<file path="src/rtl/led_slice_scheduler_if.sv">
// rtl/led_slice_scheduler_if.sv - shift-engine and slice-fill handshake bundle for led_slice_scheduler
interface led_slice_scheduler_if #(
    parameter int SLICE_W = 7
);
    logic               ctrl_start;
    logic               gs_start;
    logic               buf_sel;
    logic               shift_done;
    logic               fill_req;
    logic [SLICE_W-1:0] fill_slice;
    logic               fill_done;

    modport master (
        output ctrl_start, gs_start, buf_sel, fill_req, fill_slice,
        input  shift_done, fill_done
    );

    modport slave (
        input  ctrl_start, gs_start, buf_sel, fill_req, fill_slice,
        output shift_done, fill_done
    );
endinterface

</file>
<file path="src/rtl/led_slice_scheduler.sv">
// rtl/led_slice_scheduler.sv - encoder-locked slice sequencer for the LED shift engine
// Optional statistics counters: LED_SLICE_SCHED_STATS_EN
module led_slice_scheduler #(
    parameter int NUM_SLICES      = 128,
    parameter int TICKS_PER_SLICE = 3,
    parameter int SLICE_W         = 7
) (
    input  logic                  TESTCLK,
    input  logic                  Reset,
    input  logic                  enc_home,
    input  logic                  enc_tick,
    led_slice_scheduler_if.master bus,
    output logic [SLICE_W-1:0]    slice_idx,
    output logic [15:0]           overrun_cnt,
    output logic [15:0]           underrun_cnt,
    output logic [3:0]            state_dbg
);

    localparam logic [3:0] S_RESET = 4'd0;
    localparam logic [3:0] S_INIT  = 4'd1;
    localparam logic [3:0] S_WAIT  = 4'd2;
    localparam logic [3:0] S_IDLE  = 4'd3;
    localparam logic [3:0] S_START = 4'd4;
    localparam logic [3:0] S_SHIFT = 4'd5;

    localparam int TW = (TICKS_PER_SLICE > 1) ? $clog2(TICKS_PER_SLICE) : 1;
    localparam logic [TW-1:0]      TICK_LAST  = TW'(TICKS_PER_SLICE - 1);
    localparam logic [SLICE_W-1:0] SLICE_LAST = SLICE_W'(NUM_SLICES - 1);

    function automatic logic [SLICE_W-1:0] next_slice(input logic [SLICE_W-1:0] s);
        return (s == SLICE_LAST) ? '0 : s + 1'b1;
    endfunction

    logic [2:0]         home_sync_q, tick_sync_q;
    logic               home_ev_q, tick_ev_q;
    logic [3:0]         state_q, state_d;
    logic [TW-1:0]      tick_cnt_q, tick_cnt_d;
    logic [SLICE_W-1:0] target_q, target_d;
    logic [SLICE_W-1:0] slice_idx_q, slice_idx_d;
    logic [SLICE_W-1:0] fill_slice_q, fill_slice_d;
    logic               buf_sel_q, buf_sel_d;
    logic               fill_pend_q, fill_pend_d;
    logic               fill_ready_q, fill_ready_d;
    logic               ctrl_start_q, ctrl_start_d;
    logic               gs_start_q, gs_start_d;
    logic               fill_req_q, fill_req_d;
    logic               slice_due;
    logic               fill_ready_now;
    logic               tracking;

    // Third sync stage doubles as the edge detector's history bit.
    always_ff @(posedge TESTCLK) begin
        if (Reset) begin
            home_sync_q <= '0;
            tick_sync_q <= '0;
            home_ev_q   <= 1'b0;
            tick_ev_q   <= 1'b0;
        end else begin
            home_sync_q <= {home_sync_q[1:0], enc_home};
            tick_sync_q <= {tick_sync_q[1:0], enc_tick};
            home_ev_q   <= home_sync_q[1] & ~home_sync_q[2];
            tick_ev_q   <= tick_sync_q[1] & ~tick_sync_q[2];
        end
    end

    assign tracking       = (state_q != S_RESET) && (state_q != S_INIT);
    assign fill_ready_now = fill_ready_q | (bus.fill_done & fill_pend_q);

    always_comb begin
        state_d      = state_q;
        tick_cnt_d   = tick_cnt_q;
        target_d     = target_q;
        slice_idx_d  = slice_idx_q;
        fill_slice_d = fill_slice_q;
        buf_sel_d    = buf_sel_q;
        fill_pend_d  = fill_pend_q;
        fill_ready_d = fill_ready_q;
        ctrl_start_d = 1'b0;
        gs_start_d   = 1'b0;
        fill_req_d   = 1'b0;
        slice_due    = 1'b0;

        if (tracking) begin
            if (home_ev_q) begin
                tick_cnt_d = '0;
                target_d   = '0;
                slice_due  = 1'b1;
            end else if (tick_ev_q && (state_q != S_WAIT)) begin
                if (tick_cnt_q == TICK_LAST) begin
                    tick_cnt_d = '0;
                    target_d   = next_slice(target_q);
                    slice_due  = 1'b1;
                end else begin
                    tick_cnt_d = tick_cnt_q + 1'b1;
                end
            end
        end

        if (bus.fill_done && fill_pend_q) begin
            fill_ready_d = 1'b1;
            fill_pend_d  = 1'b0;
        end

        case (state_q)
            S_RESET: begin
                state_d      = S_INIT;
                ctrl_start_d = 1'b1;
            end
            S_INIT: begin
                if (bus.shift_done) begin
                    state_d      = S_WAIT;
                    fill_req_d   = 1'b1;
                    fill_slice_d = '0;
                    fill_pend_d  = 1'b1;
                end
            end
            S_WAIT, S_IDLE: begin
                if (slice_due) begin
                    state_d = S_START;
                    // Without a filled buffer the old slice is simply shown again.
                    if (fill_ready_now) begin
                        buf_sel_d    = ~buf_sel_q;
                        slice_idx_d  = target_d;
                        fill_ready_d = 1'b0;
                        fill_req_d   = 1'b1;
                        fill_slice_d = next_slice(target_d);
                        fill_pend_d  = 1'b1;
                    end
                end
            end
            S_START: begin
                gs_start_d = 1'b1;
                state_d    = S_SHIFT;
            end
            S_SHIFT: begin
                if (bus.shift_done) state_d = S_IDLE;
            end
            default: state_d = S_RESET;
        endcase
    end

    always_ff @(posedge TESTCLK) begin
        if (Reset) begin
            state_q      <= S_RESET;
            tick_cnt_q   <= '0;
            target_q     <= '0;
            slice_idx_q  <= '0;
            fill_slice_q <= '0;
            buf_sel_q    <= 1'b0;
            fill_pend_q  <= 1'b0;
            fill_ready_q <= 1'b0;
            ctrl_start_q <= 1'b0;
            gs_start_q   <= 1'b0;
            fill_req_q   <= 1'b0;
        end else begin
            state_q      <= state_d;
            tick_cnt_q   <= tick_cnt_d;
            target_q     <= target_d;
            slice_idx_q  <= slice_idx_d;
            fill_slice_q <= fill_slice_d;
            buf_sel_q    <= buf_sel_d;
            fill_pend_q  <= fill_pend_d;
            fill_ready_q <= fill_ready_d;
            ctrl_start_q <= ctrl_start_d;
            gs_start_q   <= gs_start_d;
            fill_req_q   <= fill_req_d;
        end
    end

`ifdef LED_SLICE_SCHED_STATS_EN
    logic        overrun_inc, underrun_inc;
    logic [15:0] overrun_q, underrun_q;

    assign overrun_inc  = slice_due && ((state_q == S_START) || (state_q == S_SHIFT));
    assign underrun_inc = slice_due && ((state_q == S_IDLE) || (state_q == S_WAIT)) && !fill_ready_now;

    always_ff @(posedge TESTCLK) begin
        if (Reset) begin
            overrun_q  <= '0;
            underrun_q <= '0;
        end else begin
            if (overrun_inc && (overrun_q != 16'hFFFF))   overrun_q  <= overrun_q + 16'd1;
            if (underrun_inc && (underrun_q != 16'hFFFF)) underrun_q <= underrun_q + 16'd1;
        end
    end

    assign overrun_cnt  = overrun_q;
    assign underrun_cnt = underrun_q;
`else
    assign overrun_cnt  = '0;
    assign underrun_cnt = '0;
`endif

    assign bus.ctrl_start = ctrl_start_q;
    assign bus.gs_start   = gs_start_q;
    assign bus.buf_sel    = buf_sel_q;
    assign bus.fill_req   = fill_req_q;
    assign bus.fill_slice = fill_slice_q;
    assign slice_idx      = slice_idx_q;
    assign state_dbg      = state_q;

endmodule

</file>
<file path="src/flat_wrapper.sv">
// flat-port wrapper written by rule: the top's interface ports become plain ports
module led_slice_scheduler_flat 
#(
    parameter int NUM_SLICES      = 128,
    parameter int TICKS_PER_SLICE = 3,
    parameter int SLICE_W         = 7
)
  (TESTCLK, Reset, enc_home, enc_tick, slice_idx, overrun_cnt, underrun_cnt, state_dbg, bus_ctrl_start, bus_gs_start, bus_buf_sel, bus_fill_req, bus_fill_slice, bus_shift_done, bus_fill_done);
  led_slice_scheduler_if #(.SLICE_W(SLICE_W)) bus_i ();
  input  logic TESTCLK;
  input  logic Reset;
  input  logic enc_home;
  input  logic enc_tick;
  output logic [SLICE_W-1:0] slice_idx;
  output logic [15:0] overrun_cnt;
  output logic [15:0] underrun_cnt;
  output logic [3:0] state_dbg;
  output wire logic [$bits(bus_i.ctrl_start)-1:0] bus_ctrl_start;
  output wire logic [$bits(bus_i.gs_start)-1:0] bus_gs_start;
  output wire logic [$bits(bus_i.buf_sel)-1:0] bus_buf_sel;
  output wire logic [$bits(bus_i.fill_req)-1:0] bus_fill_req;
  output wire logic [$bits(bus_i.fill_slice)-1:0] bus_fill_slice;
  input wire logic [$bits(bus_i.shift_done)-1:0] bus_shift_done;
  input wire logic [$bits(bus_i.fill_done)-1:0] bus_fill_done;
  assign bus_ctrl_start = bus_i.ctrl_start;
  assign bus_gs_start = bus_i.gs_start;
  assign bus_buf_sel = bus_i.buf_sel;
  assign bus_fill_req = bus_i.fill_req;
  assign bus_fill_slice = bus_i.fill_slice;
  assign bus_i.shift_done = bus_shift_done;
  assign bus_i.fill_done = bus_fill_done;
  led_slice_scheduler #(.NUM_SLICES(NUM_SLICES), .TICKS_PER_SLICE(TICKS_PER_SLICE), .SLICE_W(SLICE_W)) u_core (.TESTCLK(TESTCLK), .Reset(Reset), .enc_home(enc_home), .enc_tick(enc_tick), .bus(bus_i), .slice_idx(slice_idx), .overrun_cnt(overrun_cnt), .underrun_cnt(underrun_cnt), .state_dbg(state_dbg));
endmodule
</file>
<file path="config.mk">
export PLATFORM = asap7
export DESIGN_NAME = led_slice_scheduler_flat
export DESIGN_NICKNAME = d
export VERILOG_FILES = /design/src/rtl/led_slice_scheduler_if.sv /design/src/rtl/led_slice_scheduler.sv /design/src/flat_wrapper.sv
export SDC_FILE = /design/constraint.sdc
export NUM_CORES = 1
export LEC_CHECK = 0
export BUFFER_PORTS_ARGS = -buffer_cell BUFx2_ASAP7_75t_R
export CAP_MARGIN = 20
export CORE_MARGIN = 1
export CORE_UTILIZATION = 57
export CORNER = TC
export DETAILED_ROUTE_END_ITERATION = 8
export PLACE_DENSITY_LB_ADDON = 0.15
export SLEW_MARGIN = 5
export SYNTH_ARGS = -nofsm -noshare
export SYNTH_HDL_FRONTEND = slang
export SYNTH_SLANG_ARGS = --single-unit
export TNS_END_PERCENT = 50
</file>
<file path="constraint.sdc">
# times in ps, capacitances in fF
create_clock -name TESTCLK -period 670 [get_ports TESTCLK]
set_clock_uncertainty 20 [all_clocks]
set_input_delay 134 -clock TESTCLK [delete_from_list [all_inputs] [get_ports TESTCLK]]
set_output_delay 134 -clock TESTCLK [all_outputs]
set_load 0.5 [all_outputs]
</file>
==> After elaboration in Yosys (flattened, before gate mapping) <==
Cells that the tools add are included.
{ "totals": {"word_cells": 87, "in_bits": 6, "regBits": 41} }
{ "classes": {"muxes": 36, "n_reduce_logical": 12, "bitwise_logic": 7, "n_eq_ne": 14, "add_sub_neg": 3} }
{ "op_table": {"columns": ["cell", "n"], "rows": [
  ["$mux W7", 9],
  ["$pmux W4 S5", 1],
  ["$mux W1", 17],
  ["$add A7 B1 Y7 const B", 2],
  ["$eq A7 B7 Y1 const B", 2],
  ["$pmux W7 S2", 1],
  ["$mux W4", 3],
  ["$eq A4 B2 Y1 const B", 2],
  ["$eq A4 B3 Y1 const B", 2],
  ["$mux W2", 3],
  ["$reduce_and A3 Y1", 2],
  ["$eq A4 B1 Y1 const B", 1],
  ["$logic_not A4 Y1", 1],
  ["$ne A2 B1 Y1 const B", 2],
  ["$ne A2 B2 Y1 const B", 2],
  ["$ne A4 B1 Y1 const B", 1],
  ["$ne A4 B2 Y1 const B", 1],
  ["$pmux W1 S2", 2],
  ["$reduce_and A4 Y1", 1],
  ["$reduce_bool A2 Y1", 2],
  ["$reduce_bool A4 Y1", 1],
  ["$and A1 B1 Y1", 3],
  ["$logic_and A1 B1 Y1", 3],
  ["$not A1 Y1", 3],
  ["5 further kinds", 5]
]} }

==> Longest topological paths before layout <==
Gate-level depths: netlist of the first run.
{ "logic_depth": {"word_depth": 11, "mapped_depth": 9, "mapped_depth_nobuf": 7} }

==> Worst setup path after synthesis of the first run <==
OpenSTA, ideal clock, no wires.
{ "synth_timing": {"path_kind": "reg2reg", "from": "reg u_core.state_q[1], in the netlist u_core.state_dbg[1]", "to": "reg u_core.fill_slice_q[6], in the netlist u_core.bus.fill_slice[6]", "synth_period_minus_slack_ps": 352.0, "arrival_ps": 311.0, "path_slack_ps": 318.0, "path_buffers": 1, "required_time_ps": 629.0, "path_stages_with_launch": 9, "cell_sequence": "DFFHQNx1 -> BUFx6f -> OA21x2 -> OR5x1 -> OR4x1 -> AO21x2 -> OR3x1 -> XNOR2x1 -> OAI21x1"} }
{ "synth_via": {"elab_chain_cells": 10, "word_cells_on_any_way": 26} }
{ "synth_rtl": {"columns": ["item", "line", "source"], "rows": [
  ["start, declared", "led_slice_scheduler.sv:36", "logic [3:0] state_q, state_d;"],
  ["start signal, assigned", "led_slice_scheduler.sv:156", "state_q <= state_d;"],
  ["$ne A4 B2 Y1", "led_slice_scheduler.sv:88", "end else if (tick_ev_q && (state_q != S_WAIT)) begin"],
  ["$logic_and A1 B1 Y1", "led_slice_scheduler.sv:88", null],
  ["$mux W7", "led_slice_scheduler.sv:88", null],
  ["$mux W7", "led_slice_scheduler.sv:84", "if (home_ev_q) begin"],
  ["$mux W7", "led_slice_scheduler.sv:83", "if (tracking) begin"],
  ["$add A7 B1 Y7 or $eq A7 B7 Y1 (tied branches)", "led_slice_scheduler.sv:31", "return (s == SLICE_LAST) ? '0 : s + 1'b1;"],
  ["$mux W7", "led_slice_scheduler.sv:31", null],
  ["$mux W7", "led_slice_scheduler.sv:121", "if (fill_ready_now) begin"],
  ["$mux W7", "led_slice_scheduler.sv:118", "if (slice_due) begin"],
  ["$pmux W7 S2", "led_slice_scheduler.sv:104", "case (state_q)"],
  ["end signal, assigned", "led_slice_scheduler.sv:160", "fill_slice_q <= fill_slice_d;"],
  ["end, declared", "led_slice_scheduler.sv:40", "logic [SLICE_W-1:0] fill_slice_q, fill_slice_d;"]
]} }
Several ways; a longest one is shown, not always the timed one. The select of a mux whose other input is x is not followed.
A chain may end at the register's enable or synchronous reset.

==> Worst setup path in the final report of the first run <==
{ "layout_timing": {"from": "reg u_core.state_q[2], in the netlist u_core.state_dbg[2]", "to": "reg u_core.fill_slice_q[5], in the netlist u_core.bus.fill_slice[5]"} }
Same word-level chain as after synthesis.

==> results.sh, run 1 <==
export IMPL_cts_resized_gates=0
export IMPL_rows=25
export IMPL_firstDrtPassIters=3
export IMPL_multiInputGateArea_um2=12.36
export IMPL_synth_main_ff_cell="DFFHQNx1"
export IMPL_dr_max_layer_used="M5"
export IMPL_coreArea_um2=47.39
export IMPL_timing_hold_ws_ps=28.04
export IMPL_antennaDiodeCount=0
export IMPL_rsz0062_at_grt="no"
export IMPL_fp_dieW_um=9.091
export IMPL_fillCellCount=272
export IMPL_hold_buffers=0
export IMPL_layout_commonest_cell="DFFHQNx1"
export IMPL_end_kind="flop"
export IMPL_worst_r2r_setup_slack_ps=243
export IMPL_finalNetCount=264
export IMPL_r2r_end="u_core.bus.fill_slice[5]"
export IMPL_r2r_start="u_core.state_dbg[2]"
export IMPL_ff_latch_area_um2=11.66
export IMPL_vdd_drop_max_mv=0.8543
export IMPL_grt_max_degree=24
export IMPL_critPathRequiredTime_ps=706
export IMPL_syn_area_per_cell_um2=0.1215
export IMPL_wl_m3_um=193
export IMPL_ios=60
export IMPL_tns_ps=0
export IMPL_clock_sinks=40
export IMPL_cts_buffer_depth=2
export IMPL_antenna_left=0
export IMPL_wire_per_inst_um=1.482
export IMPL_layout_common_cells="DFFHQNx1 (40), TIELOx1 (33), INVx1 (31), BUFx2 (31), NOR2x1 (18)"
export IMPL_vias_per_cell=5.731
export IMPL_ys_seq_area_share_pct=40.69
export IMPL_htreeDepth=2
export IMPL_place_hpwl_um=351.1
export IMPL_gp_congestion=0.5207
export IMPL_syn_area_um2=28.66
export IMPL_post_cts_setup_buffers=0
export IMPL_maxSlewViolCount=0
export IMPL_start_util_pct=60.49
export IMPL_max_slew_margin_pct=54.59
export IMPL_period_share_pct=63.71
export IMPL_portBuffers=26
export IMPL_cts_buffers=5
export IMPL_grt_pass1_wl_um=743
export IMPL_synthDominantCellAreaShare_pct=40.69
export IMPL_yosys_top_cells_area="DFFHQNx1 (41%), BUFx2 (10%), NOR2x1 (5.5%)"
export IMPL_die_h_um=9.091
export IMPL_fmax_mhz=2343
export IMPL_power_density_mw_per_mm2=3761
export IMPL_vias=1771
export IMPL_worstSetupStartpointType="flop"
export IMPL_synth_distinct_cells=29
export IMPL_synth_seq_cells=40
export IMPL_syn_inst=236
export IMPL_period_needed_ps=426.9
export IMPL_arrival_ps=463
export IMPL_clock_latency_ps=56
export IMPL_reg2reg_depth=7
export IMPL_crit_type="reg -> reg"
export IMPL_clock_root_buffer="BUFx2"
export IMPL_grt_usage_pct=7.213
export IMPL_worstPathMaxFanout=12
export IMPL_status="completed"
export IMPL_setup_worst_path_end="u_core.bus.fill_slice[5]"
export IMPL_hold_path_class="reg -> reg"
export IMPL_routed_wl_um=458
export IMPL_synth_warnings=1
export IMPL_yosysTopAreaCell="DFFHQNx1"
export IMPL_grt_pass1_vias=1757
export IMPL_final_area_um2=30.82
export IMPL_placed_area_um2=30.18
export IMPL_drive_above_1_share_pct=29.34
export IMPL_dieArea_um2=82.65
export IMPL_tightestPinTransition_ps=145.3
export IMPL_m2_length_um=182
export IMPL_power_uw=115.9
export IMPL_cp_startpoint="u_core.state_dbg[2]"
export IMPL_area_growth_pct=7.529
export IMPL_m4_length_um=57
export IMPL_path_clk_slew_ps=43
export IMPL_hold_viol=0
export IMPL_cts_tree="done"
export IMPL_drtIter0Drc=33
export IMPL_cap_violations=0
export IMPL_drc=0
export IMPL_p_leak_nw=27.49
export IMPL_setup_viol=0
export IMPL_grt_ovfl_total=0
export IMPL_async_flop_share_pct=0
==> cell type report <==
| cell class | instances | area share, % |
|---|---|---|
| inverters | 31 | 4.399 |
| clock buffers | 5 | 1.183 |
| well taps | 50 | 4.730 |
| flip-flops and latches | 40 | 37.84 |
| tie cells | 33 | 4.683 |
| multi-input cells | 121 | 40.11 |
| repair buffers | 26 | 6.149 |
| clock inverters | 3 | 0.8988 |
==> registers in the layout, summed over array words and instances, names as in the netlist, 2 cells and up <==
| name | cells |
|---|---|
| u_core.bus.fill_slice | 7 |
| u_core.home_sync_q | 3 |
| u_core.slice_idx | 7 |
| u_core.state_dbg | 3 |
| u_core.target_q | 7 |
| u_core.tick_cnt_q | 2 |
| u_core.tick_sync_q | 3 |
==> where the power goes <==
part           total [mW]  internal, mW  switching, mW
registers          0.0725        0.0714        0.00109
logic             0.00758       0.00279        0.00478
clock network      0.0358        0.0102         0.0256
==> through the flow <==
| stage | cells | utilization (%) | worst slack [ps] |
|---|---|---|---|
| 6_report | 309 | 65.05 | 243.1 |
| 3_5_place_dp | 301 | 63.69 | 250.3 |
| 4_1_cts | 309 | 65.05 | 241.5 |
| 2_1_floorplan | 268 | - | 318.0 |
| 3_3_place_gp | 301 | 63.69 | 254.5 |
| 5_1_grt | 309 | 65.05 | 227.7 |
==> synth_stat cells, types with 6 or more instances <==
cell and count:
AND2x2 13, AO21x1 9, BUFx2 40, DFFHQNx1 40
INVx1 31, NAND2x1 11, NOR2x1 18, OA211x2 7
OA21x2 8, OR3x1 12, OR4x1 6
==> per-layer routing <==
layer  GRT usage (%)  vias to the layer above
M1                 -                      735
M5             3.193                        0
M2             15.38                      909
M3             12.82                       93
M7                 0                        -
M6                 0                        0
M4             4.188                       34
==> how the worst min path moves through the flow <==
stage                             to  cells past startpoint             startpoint  slack, ps
6_report       u_core.tick_sync_q[1]                      1  u_core.tick_sync_q[0]         28
5_1_grt        u_core.tick_sync_q[1]                      1  u_core.tick_sync_q[0]         30
4_1_cts        u_core.tick_sync_q[1]                      1  u_core.tick_sync_q[0]         29
3_5_place_dp   u_core.tick_sync_q[1]                      1  u_core.tick_sync_q[0]         30
3_3_place_gp   u_core.home_sync_q[1]                      1  u_core.home_sync_q[0]         29
2_1_floorplan  u_core.home_sync_q[1]                      1  u_core.home_sync_q[0]         29
==> cell families (layout without fill, tap and decap cells) <==
family                 Yosys count  count (layout)  share of synthesized area [%]
AND/OR/NAND/NOR                 79              79                          25.89
buffers and inverters           74              65                          16.02
flip-flops                      40              40                          40.69
AO/OA/AOI/OAI                   34              34                          12.72
XOR/XNOR                         8               8                          4.527
other                            1              33                         0.1526
==> worst max-delay path: stages, from the launching register on <==
cell and delay (ps):
DFFHQNx1 88, OA21x2 37, OR4x1 57, AO21x1 42
NOR2x1 54, AO21x1 62, NOR3x1 31, OR3x1 32
(Power assumes the default switching activity.)
==> run 2, diff against run 1 <==
--- a/config.mk
+++ b/config.mk
@@ -8,7 +8,7 @@
 export BUFFER_PORTS_ARGS = -buffer_cell BUFx2_ASAP7_75t_R
 export CAP_MARGIN = 20
 export CORE_MARGIN = 1
-export CORE_UTILIZATION = 57
+export CORE_UTILIZATION = 48
 export CORNER = TC
 export DETAILED_ROUTE_END_ITERATION = 8
 export PLACE_DENSITY_LB_ADDON = 0.15
==> constraint.sdc (replaced) <==
# times in ps, capacitances in fF
create_clock -name TESTCLK -period 365 [get_ports TESTCLK]
set_clock_uncertainty 20 [all_clocks]
set_input_delay 73 -clock TESTCLK [delete_from_list [all_inputs] [get_ports TESTCLK]]
set_output_delay 73 -clock TESTCLK [all_outputs]
set_load 0.5 [all_outputs]
==> run 2 against run 1 <==
  * Utilization down 10 points
  * Critical path depth unchanged
  * Setup slack worse by 230 ps
  * Critical endpoint is now u_core.bus.fill_slice[6]
  * Non-clock buffer count up 10
  * Power up 83%
  * Largest cell class unchanged
==> results.sh, run 2 (synthesis gave the netlist of run 1 again) <==
export IMPL_status="completed"
export IMPL_layout_cells_non_filler=324
export IMPL_start_util_pct=49.45
export IMPL_r2r_start="u_core.target_q[0]"
export IMPL_layout_common_cells="DFFHQNx1 (40), TIELOx1 (33), INVx1 (31), BUFx2 (31), NOR2x1 (18)"
export IMPL_numPlacedInstances=315
export IMPL_arrival_ps=373
export IMPL_antenna_left=0
export IMPL_drc=0
export IMPL_coreArea_um2=57.97
export IMPL_hold_viol=0
export IMPL_place_hpwl_um=367.8
export IMPL_clock_latency_ps=53
export IMPL_tns_ps=0
export IMPL_worstPathMaxFanout=4
export IMPL_antennaDiodeCount=0
export IMPL_cts_buffers=5
export IMPL_max_slew_margin_pct=72.39
export IMPL_hold_path_end="u_core.tick_sync_q[0]"
export IMPL_htreeDepth=2
export IMPL_grt_usage_pct=6.208
export IMPL_layout_commonest_cell="DFFHQNx1"
export IMPL_fp_dieW_um=9.727
export IMPL_routed_wl_um=473
export IMPL_path_clk_slew_ps=35
export IMPL_portBuffers=26
export IMPL_dieArea_um2=94.61
export IMPL_wire_per_inst_um=1.460
export IMPL_grt_pass1_wl_um=756
export IMPL_vias=1783
export IMPL_critPathRequiredTime_ps=385
export IMPL_cts_buffer_depth=2
export IMPL_grt_ovfl_total=0
export IMPL_timing_hold_ws_ps=12.77
export IMPL_rsz0062_at_grt="no"
export IMPL_rows=28
export IMPL_grt_max_degree=19
export IMPL_path_cells="OR2x2 -> OR5x1 -> OR4x1 -> AO21x2 -> OR3x1 -> XNOR2x1 -> OAI21x1"
export IMPL_tightestPinTransition_ps=88.36
export IMPL_slowest_delay_ps=69
export IMPL_gp_congestion=0.4968
export IMPL_period_needed_ps=353.0
export IMPL_cap_violations=0
export IMPL_cts_tree="done"
export IMPL_period_share_pct=96.71
export IMPL_drtIter0Drc=31
export IMPL_final_core_util_pct=54.90
export IMPL_maxSlewViolCount=0
export IMPL_worstHoldStart="enc_tick"
export IMPL_clock_root_buffer="BUFx2"
export IMPL_area_growth_pct=11.04
export IMPL_worstSetupStartpointType="flop"
export IMPL_clock_sinks=40
export IMPL_min_path_cells=2
export IMPL_worst_r2r_setup_slack_ps=12
export IMPL_p_leak_nw=29.15
export IMPL_drive_above_1_share_pct=31.72
export IMPL_crit_slowest_cell="DFFHQNx1"
export IMPL_ios=60
export IMPL_grt_pass1_vias=1720
export IMPL_fmax_mhz=2833
export IMPL_setup_viol=0
export IMPL_r2r_end="u_core.bus.fill_slice[6]"
export IMPL_crit_type="reg -> reg"
export IMPL_end_kind="flop"
export IMPL_finalNetCount=274
export IMPL_reg2reg_depth=7
export IMPL_vias_per_cell=5.503
export IMPL_power_density_mw_per_mm2=6680
export IMPL_vdd_drop_max_mv=2.007
export IMPL_die_h_um=9.727
export IMPL_hold_path_class="in -> reg"
export IMPL_firstDrtPassIters=3
run 2: changes by cell type in the layout (fill, tap and decap cells not counted), sizes merged:
cell  before  now
BUF       31   43
INV       34   31
run 2: layout make-up:
| cell class | instances | area [um^2] |
|---|---|---|
| clock buffer | 7 | 0.5978 |
| fill | 320 | 26.14 |
| inverter | 31 | 1.356 |
| multi-input combinational | 121 | 12.36 |
| sequential | 40 | 11.66 |
| tap | 56 | 1.633 |
| tie | 33 | 1.443 |
| timing repair buffer | 36 | 2.770 |
run 2: worst max-delay path, delay by kind of cell (launching register included):
kind             cells  cell delay, ps
flip-flops           1              69
XOR/XNOR             1              24
AO/OA/AOI/OAI        2              48
AND/OR/NAND/NOR      4             179
run 2: worst max path at each step:
stage | from | endpoint | slack [ps] | depth (start not counted)
detailed placement | u_core.target_q[0] | u_core.bus.fill_slice[6] | 10 | 7
global placement | u_core.target_q[0] | u_core.bus.fill_slice[6] | 14 | 7
floorplan | u_core.state_dbg[1] | u_core.bus.fill_slice[6] | 13 | 8
CTS | u_core.target_q[0] | u_core.bus.fill_slice[6] | 8 | 7
finish | u_core.target_q[0] | u_core.bus.fill_slice[6] | 12 | 7
global route | u_core.target_q[0] | u_core.bus.fill_slice[6] | 3 | 7
run 2: where the power goes:
group	internal (mW)	switching [mW]
logic	0.00627	0.00990
registers	0.131	0.00118
clock network	0.0240	0.0400
total	0.161	0.0511
run 2: metrics by stage:
stage / total power [mW] / cell area (um^2) / setup slack [ps]
detailed placement: 0.1543 / 31.06 / 9.743
global placement: 0.1542 / 31.06 / 13.77
floorplan: 0.1567 / 30.06 / 12.97
global route: 0.2187 / 31.83 / 2.844
CTS: 0.2134 / 31.65 / 7.758
finish: 0.2126 / 31.83 / 12.02
run 2: layer usage:
metal	wire length (um)	vias up	global-route usage (%)
M1	-	752	-
M6	0	0	0
M5	22	0	2.770
M7	0	-	0
M4	45	32	2.741
M2	185	899	13.36
M3	220	100	11.55
run 2: repair_timing:
| item | 4_1_cts | 5_1_grt |
|---|---|---|
| endpoints found under the hold margin | 0 | 0 |
| setup buffers | 0 | 2 |
| setup endpoints to repair | 0 | 1 |
| gates resized for setup | 0 | 0 |
| hold buffers | 0 | 0 |
==> run 3, diff against run 2 <==
--- a/config.mk
+++ b/config.mk
@@ -8,7 +8,7 @@
 export BUFFER_PORTS_ARGS = -buffer_cell BUFx2_ASAP7_75t_R
 export CAP_MARGIN = 20
 export CORE_MARGIN = 1
-export CORE_UTILIZATION = 48
+export CORE_UTILIZATION = 57
 export CORNER = TC
 export DETAILED_ROUTE_END_ITERATION = 8
 export PLACE_DENSITY_LB_ADDON = 0.15
==> constraint.sdc (replaced) <==
# times in ps, capacitances in fF
create_clock -name TESTCLK -period 430 [get_ports TESTCLK]
set_clock_uncertainty 20 [all_clocks]
set_input_delay 86 -clock TESTCLK [delete_from_list [all_inputs] [get_ports TESTCLK]]
set_output_delay 86 -clock TESTCLK [all_outputs]
set_load 0.5 [all_outputs]
==> run 3 against run 2 <==
  * Via count is 1.1% lower
  * Sequential power is 14% lower
  * Non-clock buffer count is 5 lower
  * Setup slack better by 46 ps
  * Critical path type unchanged
  * Critical endpoint is now u_core.bus.fill_slice[5]
==> results.sh, run 3 (synthesis gave the netlist of run 1 again) <==
export IMPL_status="completed"
export IMPL_crit_slowest_cell="DFFHQNx1"
export IMPL_cts_resized_gates=0
export IMPL_antenna_left=0
export IMPL_clock_sinks=40
export IMPL_end_kind="flop"
export IMPL_rows=25
export IMPL_vdd_drop_max_mv=1.494
export IMPL_rsz0062_at_grt="no"
export IMPL_use_m4_pct=4.343
export IMPL_crit_top_cell="AO21x1"
export IMPL_cp_num_buf_inv=0
export IMPL_power_uw=208.1
export IMPL_grt_ovfl_total=0
export IMPL_tns_ps=0
export IMPL_cap_violations=0
export IMPL_grt_pass1_wl_um=733
export IMPL_drc=0
export IMPL_start_util_pct=60.49
export IMPL_ios=60
export IMPL_vias_per_cell=5.615
export IMPL_path_cells="OA21x2 -> OR4x1 -> AO21x1 -> NOR2x1 -> AO21x1 -> NOR3x1 -> OR3x1"
export IMPL_arrival_ps=407
export IMPL_period_share_pct=86.60
export IMPL_final_area_um2=31.70
export IMPL_grt_usage_pct=7.275
export IMPL_grt_busiest_layer="M2"
export IMPL_dieArea_um2=82.65
export IMPL_dp_slack_ps=62.61
export IMPL_drtIter0Drc=20
export IMPL_die_h_um=9.091
export IMPL_final_core_util_pct=66.89
export IMPL_timing_hold_ws_ps=21.80
export IMPL_portBuffers=26
export IMPL_vias=1763
export IMPL_path_clk_slew_ps=39
export IMPL_cts_buffers=5
export IMPL_worstPathMaxFanout=9
export IMPL_wire_per_inst_um=1.427
export IMPL_power_density_mw_per_mm2=6566
export IMPL_clock_latency_ps=55
export IMPL_routed_wl_um=448
export IMPL_finalNetCount=269
export IMPL_fp_dieW_um=9.091
export IMPL_maxSlewViolCount=0
export IMPL_htreeDepth=2
export IMPL_critPathRequiredTime_ps=465
export IMPL_crit_family="simple AND/OR/NAND/NOR gates"
export IMPL_period_needed_ps=372.4
export IMPL_layout_commonest_cell="DFFHQNx1"
export IMPL_gp_congestion=0.5029
export IMPL_coreArea_um2=47.39
export IMPL_slowest_delay_ps=77
export IMPL_clock_root_buffer="BUFx2"
export IMPL_max_slew_margin_pct=72.72
export IMPL_hold_buffers=0
export IMPL_fmax_mhz=2685
export IMPL_layout_cells_non_filler=314
export IMPL_hold_path_class="in -> reg"
export IMPL_cts_buffer_depth=2
export IMPL_fillCellCount=287
export IMPL_numPlacedInstances=306
export IMPL_grt_max_degree=19
export IMPL_hold_viol=0
export IMPL_setup_viol=0
export IMPL_p_leak_nw=29.08
export IMPL_place_hpwl_um=346.1
export IMPL_cts_tree="done"
export IMPL_placed_area_um2=30.62
export IMPL_crit_type="reg -> reg"
export IMPL_antennaDiodeCount=0
export IMPL_tightestPinTransition_ps=87.28
export IMPL_post_cts_setup_buffers=0
export IMPL_drive_above_1_share_pct=30.68
export IMPL_grt_pass1_vias=1722
export IMPL_layout_common_cells="DFFHQNx1 (40), TIELOx1 (33), INVx1 (31), BUFx2 (31), NOR2x1 (18)"
export IMPL_m3_usage_pct=12.46
export IMPL_area_growth_pct=10.58
export IMPL_m2_usage_pct=15.32
export IMPL_worstSetupStartpointType="flop"
export IMPL_setup_slack_ps=57.61
export IMPL_firstDrtPassIters=2
==> run 3: worst reg2reg max path, stage delays in order, from the launching register on <==
cell,delay [ps]
DFFHQNx1,77
OA21x2,40
OR4x1,57
AO21x1,42
NOR2x1,19
AO21x1,52
NOR3x1,33
OR3x1,33
==> run 3: path summary, 6_finish.rpt <==
| kind | to | slack, ps | cells past startpoint | from |
|---|---|---|---|---|
| max | u_core.bus.fill_slice[5] | 58 | 7 | u_core.state_dbg[1] |
| min | u_core.tick_sync_q[0] | 22 | 2 | enc_tick |
| max reg2reg | u_core.bus.fill_slice[5] | 58 | 7 | u_core.state_dbg[1] |
| min reg2reg | u_core.tick_sync_q[1] | 29 | 1 | u_core.tick_sync_q[0] |
==> run 3: where the power goes <==
part	total (mW)	switching [mW]	internal (mW)
combinational	0.0122	0.00748	0.00470
clock	0.0829	0.0374	0.0455
sequential	0.113	0.00166	0.111
==> run 3: area by class of cell <==
cell class | count | area (um^2) | area share, %
clock buffer | 7 | 1.006 | 3.174
clock inverter | 1 | 0.07290 | 0.2300
inverter | 31 | 1.356 | 4.278
multi-input combinational | 121 | 12.36 | 39.01
sequential | 40 | 11.66 | 36.80
tap | 50 | 1.458 | 4.600
tie | 33 | 1.443 | 4.554
timing repair buffer | 31 | 2.333 | 7.360
==> run 3: routing by layer <==
metal | vias up | wire, um
M7 | - | 0
M2 | 884 | 168
M5 | 0 | 24
M4 | 35 | 60
M1 | 744 | -
M3 | 100 | 194
M6 | 0 | 0
